**config.mk**
```make
export PLATFORM = ihp-sg13g2
export DESIGN_NAME = axi_write_data_slave_flat
export DESIGN_NICKNAME = d
export VERILOG_FILES = /design/src/rtl/axi_write_data_slave_if.sv /design/src/rtl/axi_write_data_slave.sv /design/src/flat_wrapper.sv
export SDC_FILE = /design/constraint.sdc
export NUM_CORES = 1
export LEC_CHECK = 0
export ABC_CLOCK_PERIOD_IN_PS = 1800
export BUFFER_PORTS_ARGS = -buffer_cell sg13g2_buf_2
export CORE_UTILIZATION = 57
export DETAILED_ROUTE_END_ITERATION = 16
export GPL_ROUTABILITY_DRIVEN = 0
export PLACE_DENSITY = 0.81
export REMOVE_ABC_BUFFERS = 1
export SLEW_MARGIN = 20
export SYNTH_ARGS = -nofsm -noshare
export SYNTH_HDL_FRONTEND = slang
export SYNTH_SLANG_ARGS = --single-unit
```
**constraint.sdc**
```tcl
create_clock -name clk -period 1.8 [get_ports clk]
set_input_delay 0.18 -clock clk [delete_from_list [all_inputs] [get_ports clk]]
set_output_delay 0.18 -clock clk [all_outputs]
set_load 0.02 [all_outputs]
```
**src/rtl/axi_write_data_slave_if.sv**
```systemverilog
// W and B channel bundle between the write-data master and the write-data slave.
interface axi_write_data_slave_if #(
    parameter int unsigned DATA_WIDTH = 32
);
    localparam int unsigned STRB_W = DATA_WIDTH / 8;

    logic [3:0]            WID;
    logic [DATA_WIDTH-1:0] WDATA;
    logic [STRB_W-1:0]     WSTRB;
    logic                  WLAST;
    logic                  WVALID;
    logic                  WREADY;
    logic [3:0]            BID;
    logic [1:0]            BRESP;
    logic                  BVALID;
    logic                  BREADY;

    modport master (
        output WID, WDATA, WSTRB, WLAST, WVALID,
        input  WREADY,
        input  BID, BRESP, BVALID,
        output BREADY
    );

    modport slave (
        input  WID, WDATA, WSTRB, WLAST, WVALID,
        output WREADY,
        output BID, BRESP, BVALID,
        input  BREADY
    );
endinterface

```
**src/rtl/axi_write_data_slave.sv**
```systemverilog
// AXI write-data responder: buffers one burst of W beats into a FIFO toward a local
// sink, checks ID and WLAST framing against the latched descriptor, then returns one B.
module axi_write_data_slave #(
    parameter int unsigned DATA_WIDTH = 32,
    parameter int unsigned FIFO_DEPTH = 4
) (
    input  logic                      clk,
    input  logic                      resetn,
    input  logic                      start,
    input  logic [3:0]                exp_id,
    input  logic [7:0]                exp_len,
    output logic                      busy,
    axi_write_data_slave_if.slave     w_if,
    output logic [DATA_WIDTH-1:0]     out_data,
    output logic [DATA_WIDTH/8-1:0]   out_strb,
    output logic                      out_last,
    output logic                      out_valid,
    input  logic                      out_ready,
    output logic [2:0]                current_state_out
);
    localparam int unsigned STRB_W  = DATA_WIDTH / 8;
    localparam int unsigned PTR_W   = $clog2(FIFO_DEPTH);
    localparam int unsigned CNT_W   = $clog2(FIFO_DEPTH + 1);
    localparam int unsigned ENTRY_W = DATA_WIDTH + STRB_W + 1;

    typedef enum logic [2:0] {
        S_IDLE    = 3'b000,
        S_RECEIVE = 3'b001,
        S_DRAIN   = 3'b010,
        S_RESPOND = 3'b011
    } state_e;

    state_e               state_q, state_d;
    logic [3:0]           id_q, id_d;
    logic [7:0]           len_q, len_d;
    logic [7:0]           cnt_q, cnt_d;
    logic                 err_q, err_d;
    logic [3:0]           bid_q, bid_d;
    logic [1:0]           bresp_q, bresp_d;
    logic                 bvalid_q, bvalid_d;
    logic                 wready_q, wready_d;
    logic                 busy_q, busy_d;
    logic                 out_valid_q, out_valid_d;

    logic [ENTRY_W-1:0]   mem_q [FIFO_DEPTH];
    logic [ENTRY_W-1:0]   mem_d [FIFO_DEPTH];
    logic [PTR_W-1:0]     wr_ptr_q, wr_ptr_d;
    logic [PTR_W-1:0]     rd_ptr_q, rd_ptr_d;
    logic [CNT_W-1:0]     fcount_q, fcount_d;

    logic                 push;
    logic                 pop;
    logic                 final_beat;
    logic [ENTRY_W-1:0]   head;

    assign final_beat = (cnt_q == len_q);
    assign push       = (state_q == S_RECEIVE) && wready_q && w_if.WVALID;
    assign pop        = out_valid_q && out_ready;

    // Beat buffer; the final flag travels with each entry so out_last is slave-computed.
    always_comb begin
        mem_d    = mem_q;
        wr_ptr_d = wr_ptr_q;
        rd_ptr_d = rd_ptr_q;
        fcount_d = fcount_q;
        if (push) begin
            mem_d[wr_ptr_q] = {w_if.WDATA, w_if.WSTRB, final_beat};
            wr_ptr_d        = wr_ptr_q + PTR_W'(1);
        end
        if (pop) begin
            rd_ptr_d = rd_ptr_q + PTR_W'(1);
        end
        case ({push, pop})
            2'b10:   fcount_d = fcount_q + CNT_W'(1);
            2'b01:   fcount_d = fcount_q - CNT_W'(1);
            default: fcount_d = fcount_q;
        endcase
    end

    // Burst control and response generation.
    always_comb begin
        state_d = state_q;
        id_d    = id_q;
        len_d   = len_q;
        cnt_d   = cnt_q;
        err_d   = err_q;
        bid_d   = bid_q;
        bresp_d = bresp_q;
        case (state_q)
            S_IDLE: begin
                if (start) begin
                    id_d    = exp_id;
                    len_d   = exp_len;
                    cnt_d   = 8'd0;
                    err_d   = 1'b0;
                    state_d = S_RECEIVE;
                end
            end
            S_RECEIVE: begin
                if (push) begin
                    cnt_d = cnt_q + 8'd1;
                    if ((w_if.WID != id_q) || (w_if.WLAST != final_beat)) begin
                        err_d = 1'b1;
                    end
                    if (final_beat) begin
                        state_d = S_DRAIN;
                    end
                end
            end
            S_DRAIN: begin
                if (fcount_d == CNT_W'(0)) begin
                    bid_d   = id_q;
                    bresp_d = err_q ? 2'b10 : 2'b00;
                    state_d = S_RESPOND;
                end
            end
            S_RESPOND: begin
                if (bvalid_q && w_if.BREADY) begin
                    state_d = S_IDLE;
                end
            end
            default: state_d = S_IDLE;
        endcase
    end

    // Handshake outputs are registered from next-state values so they stay glitch-free.
    always_comb begin
        wready_d    = (state_d == S_RECEIVE) && (fcount_d != CNT_W'(FIFO_DEPTH));
        bvalid_d    = (state_d == S_RESPOND);
        busy_d      = (state_d != S_IDLE);
        out_valid_d = (fcount_d != CNT_W'(0));
    end

    always_ff @(posedge clk or negedge resetn) begin
        if (!resetn) begin
            state_q     <= S_IDLE;
            id_q        <= 4'd0;
            len_q       <= 8'd0;
            cnt_q       <= 8'd0;
            err_q       <= 1'b0;
            bid_q       <= 4'd0;
            bresp_q     <= 2'b00;
            bvalid_q    <= 1'b0;
            wready_q    <= 1'b0;
            busy_q      <= 1'b0;
            out_valid_q <= 1'b0;
            wr_ptr_q    <= '0;
            rd_ptr_q    <= '0;
            fcount_q    <= '0;
            for (int i = 0; i < FIFO_DEPTH; i++) begin
                mem_q[i] <= '0;
            end
        end else begin
            state_q     <= state_d;
            id_q        <= id_d;
            len_q       <= len_d;
            cnt_q       <= cnt_d;
            err_q       <= err_d;
            bid_q       <= bid_d;
            bresp_q     <= bresp_d;
            bvalid_q    <= bvalid_d;
            wready_q    <= wready_d;
            busy_q      <= busy_d;
            out_valid_q <= out_valid_d;
            wr_ptr_q    <= wr_ptr_d;
            rd_ptr_q    <= rd_ptr_d;
            fcount_q    <= fcount_d;
            mem_q       <= mem_d;
        end
    end

    assign head              = mem_q[rd_ptr_q];
    assign out_data          = head[ENTRY_W-1 -: DATA_WIDTH];
    assign out_strb          = head[STRB_W:1];
    assign out_last          = head[0];
    assign out_valid         = out_valid_q;
    assign busy              = busy_q;
    assign current_state_out = state_q;
    assign w_if.WREADY       = wready_q;
    assign w_if.BVALID       = bvalid_q;
    assign w_if.BID          = bid_q;
    assign w_if.BRESP        = bresp_q;

endmodule

```
**src/flat_wrapper.sv**
```systemverilog
// flat-port wrapper written by rule: the top's interface ports become plain ports
module axi_write_data_slave_flat 
#(
    parameter int unsigned DATA_WIDTH = 32,
    parameter int unsigned FIFO_DEPTH = 4
)
  (clk, resetn, start, exp_id, exp_len, busy, out_data, out_strb, out_last, out_valid, out_ready, current_state_out, w_if_WID, w_if_WDATA, w_if_WSTRB, w_if_WLAST, w_if_WVALID, w_if_WREADY, w_if_BID, w_if_BRESP, w_if_BVALID, w_if_BREADY);
  axi_write_data_slave_if #(.DATA_WIDTH(DATA_WIDTH)) w_if_i ();
  input  logic clk;
  input  logic resetn;
  input  logic start;
  input  logic [3:0] exp_id;
  input  logic [7:0] exp_len;
  output logic busy;
  output logic [DATA_WIDTH-1:0] out_data;
  output logic [DATA_WIDTH/8-1:0] out_strb;
  output logic out_last;
  output logic out_valid;
  input  logic out_ready;
  output logic [2:0] current_state_out;
  input wire logic [$bits(w_if_i.WID)-1:0] w_if_WID;
  input wire logic [$bits(w_if_i.WDATA)-1:0] w_if_WDATA;
  input wire logic [$bits(w_if_i.WSTRB)-1:0] w_if_WSTRB;
  input wire logic [$bits(w_if_i.WLAST)-1:0] w_if_WLAST;
  input wire logic [$bits(w_if_i.WVALID)-1:0] w_if_WVALID;
  output wire logic [$bits(w_if_i.WREADY)-1:0] w_if_WREADY;
  output wire logic [$bits(w_if_i.BID)-1:0] w_if_BID;
  output wire logic [$bits(w_if_i.BRESP)-1:0] w_if_BRESP;
  output wire logic [$bits(w_if_i.BVALID)-1:0] w_if_BVALID;
  input wire logic [$bits(w_if_i.BREADY)-1:0] w_if_BREADY;
  assign w_if_i.WID = w_if_WID;
  assign w_if_i.WDATA = w_if_WDATA;
  assign w_if_i.WSTRB = w_if_WSTRB;
  assign w_if_i.WLAST = w_if_WLAST;
  assign w_if_i.WVALID = w_if_WVALID;
  assign w_if_WREADY = w_if_i.WREADY;
  assign w_if_BID = w_if_i.BID;
  assign w_if_BRESP = w_if_i.BRESP;
  assign w_if_BVALID = w_if_i.BVALID;
  assign w_if_i.BREADY = w_if_BREADY;
  axi_write_data_slave #(.DATA_WIDTH(DATA_WIDTH), .FIFO_DEPTH(FIFO_DEPTH)) u_core (.clk(clk), .resetn(resetn), .start(start), .exp_id(exp_id), .exp_len(exp_len), .busy(busy), .w_if(w_if_i), .out_data(out_data), .out_strb(out_strb), .out_last(out_last), .out_valid(out_valid), .out_ready(out_ready), .current_state_out(current_state_out));
endmodule
```
==> qor.txt <==
Final Cycle Share: 92.4%
Gr ovfl total: 0
Cts bufs inserted: 49
# IOs: 109
Die footprint: 39,600 sq um
Core area: 25,900 sq um
Routed WL per cell: 34.3 um
Final layout net count: 816
Status: finished, violations left
Pleak: 649 nW
Die width: 199 um
CTS tree: built
Average cell area after synthesis: 27.9 sq um
All-layer global routing usage: 8.89%
Antenna Violating Nets Remaining: 0
Setup Skew: 0.00375 ns
# diodes: 0
First-pass GRT wire length: 40,700 um
Reg clk slew, reported paths: 0.03 ns
Worst-skew pair later-pin latency: 0.37 ns
Fillers: 1,035
Vias: 5,088
Max-fanout violation count: 1
Clock sink count: 187
WL final: 26,100 um
Crit end category: output port
Maximum vdd drop: 8.44 mV
Synth cell types: 34
CP Launch Type: register
Post-layout min period: 1.66 ns
RSZ-0062 raised after global routing: no
DRC: 0
PwrDens: 982 nW/um^2
Max Cap Viol: 0
Antenna violations before repair: 0
Share of post-route cells with drive strength above 1: 23.4%
Synth-to-layout area growth: 18.1%
Setup ws final: 0.137 ns
Setup_tns: 0 ns
Dpl cell area: 16,300 sq um
Largest net degree at the start of global routing: 17
Worst min path class: in2reg
Iteration-0 DRC Markers: 210
Hold violation count in the final report: 0
Dpl ws: 0.343 ns
Failing checks: fanout limit
I/O Buffers: 106
Clock tree root buffer cell: buf_8
Seq/Total Area, Yosys: 59.8%
Post-CTS setup buffers: 0
Std cell rows: 42
Slew Limit Fails: 0
Vias in the first global route: 5,736
Post-layout util: 69.8%
Chip height: 199 um
Worst EP arrival: 1.48 ns
FF+latch count, synth: 187
Finished Cell Area: 18,100 sq um
Area of the multi-input gates: 5520 sq um
Post-DP HPWL: 19,000 um
TAP cells: 0
Slew HR: 87.2%
Worst-case clock buffer depth: 3
Via density: 6.69
H-tree Lvls: 5
Crit-path max FO: 8
Pre-Repair DR Iteration Count: 4
Setup-failing EPs final: 0
Power Total: 17.8 mW
Starting density of the core: 59.1%
FF/Latch Area: 9160 sq um
Slew @ Worst Pin: 0.321 ns
Synthesis Warnings: 1
CP required: 1.62 ns
Cells after Synth: 548
Fmax: 0.601 GHz
Kind of critical path: reg2out
Cell Area, Synth: 15,300 sq um
[synthesized netlist by cell type, drive strengths merged]
master	instances	area, sq um
mux2	164	2990
or2	1	9.07
a21oi	4	36.3
nand3b	1	12.7
nor4	3	32.7
and4	1	14.5
a221oi	1	14.5
a22oi	5	54.2
xnor2	10	145
nand3	5	45.4
and3	3	38.1
nand2b	7	68.9
nand2	16	116
dfrbpq	187	9160
nor3	6	68.9
nor2	8	61.7
inv	9	50.8
a21o	1	12.7
xor2	11	160
and2	4	36.3
o21ai	20	181
buf	42	570
tielo	1	7.26
mux4	37	1410
nand4	1	10.9
[cells in the final DEF, fill, tap and decap left out]
| master | instances |
|---|---|
| dfrbpq_1 | 187 |
| mux2_1 | 154 |
| buf_2 | 114 |
| buf_1 | 68 |
| mux4_1 | 37 |
| buf_8 | 33 |
| o21ai_1 | 20 |
| dlygate4sd3_1 | 17 |
| nand2_1 | 16 |
| buf_16 | 16 |
| inv_1 | 13 |
| xor2_1 | 11 |
| xnor2_1 | 10 |
| mux2_2 | 10 |
| nor2_1 | 7 |
| nand2b_1 | 6 |
| a22oi_1 | 5 |
| nand3_1 | 5 |
| nor3_1 | 4 |
| and2_1 | 4 |
| a21oi_1 | 4 |
| and3_1 | 3 |
| nor4_1 | 3 |
| nor3_2 | 2 |
| tielo | 2 |
| nand2b_2 | 1 |
| nor2_2 | 1 |
| or2_1 | 1 |
| a21o_1 | 1 |
| nand3b_1 | 1 |
| a221oi_1 | 1 |
| inv_2 | 1 |
| and4_1 | 1 |
| nand4_1 | 1 |
[stage by stage]
step,hold WS [ns],instances
final,0.0236,760
after global routing,0.000517,760
after CTS,0.000449,756
after detailed placement,0.292,689
after global placement,0.287,689
after floorplan,0.252,507
[cell families after synthesis]
logic type / synth area share, %
other: 0.0474
DFF: 59.8
buffers and inverters: 4.05
AOI/OAI and AO/OA: 1.95
xor gates and xnor gates: 1.99
and+or+nand+nor: 3.37
muxes: 28.8
[final cells by class]
type                       instances  area share [%]
sequential                       187            50.7
inverter                           9           0.281
clock inverter                     5           0.150
tie                                2          0.0803
timing repair buffer             199            9.98
clock buffer                      49            8.32
multi-input combinational        309            30.5
[state kept, by name, summed over array words and instances (netlist names), 2 cells and up]
name and count:
u_core.cnt_q 8, u_core.current_state_out 2, u_core.fcount_q 3, u_core.id_q 4, u_core.len_q 8, u_core.mem_q 148, u_core.rd_ptr_q 2, u_core.w_if.BID 4
u_core.wr_ptr_q 2
[routing by layer]
metal / part of all wire [%] / up-vias / routed length [um] / global-route usage, %
Metal1: - / 2601 / - / -
Metal2: 54 / 2451 / 14200 / 21.8
Metal3: 45 / 36 / 11800 / 14.5
Metal4: 0.47 / 0 / 123 / 0
Metal5: 0 / - / 0 / 0
[repair_timing]
action / in CTS / in global routing
endpoints found under the hold margin: 14 / 5
endpoints found under the setup margin: 0 / 5
hold buffers: 13 / 4
resized for setup: 0 / 1
[path summary, 6_finish.rpt]
| check | start | endpoint | slack (ns) | depth (start not counted) |
|---|---|---|---|---|
| worst max-delay path | u_core.rd_ptr_q[0] | out_data[1] | 0.14 | 3 |
| worst min-delay path | w_if_WDATA[13] | u_core.mem_q[18] | 0.02 | 2 |
| worst max register to register | u_core.current_state_out[1] | u_core.mem_q[65] | 0.34 | 6 |
| worst min register to register | u_core.mem_q[0] | u_core.mem_q[0] | 0.30 | 2 |
| max in group asynchronous | resetn | u_core.mem_q[77] | 1.04 | 4 |
| min in group asynchronous | resetn | u_core.mem_q[39] | 0.22 | 2 |
[report_power, final]
part | switching, mW | internal [mW]
registers | 0.798 | 8.31
logic | 1.96 | 2.76
clock network | 1.28 | 2.64
total | 4.05 | 13.7
[critical path: stages (launching register included)]
cell and delay [ns]:
dfrbpq_1 0.35, buf_1 0.34, mux4_1 0.32, buf_2 0.11
Note: power is estimated with default switching activity, not from simulation.
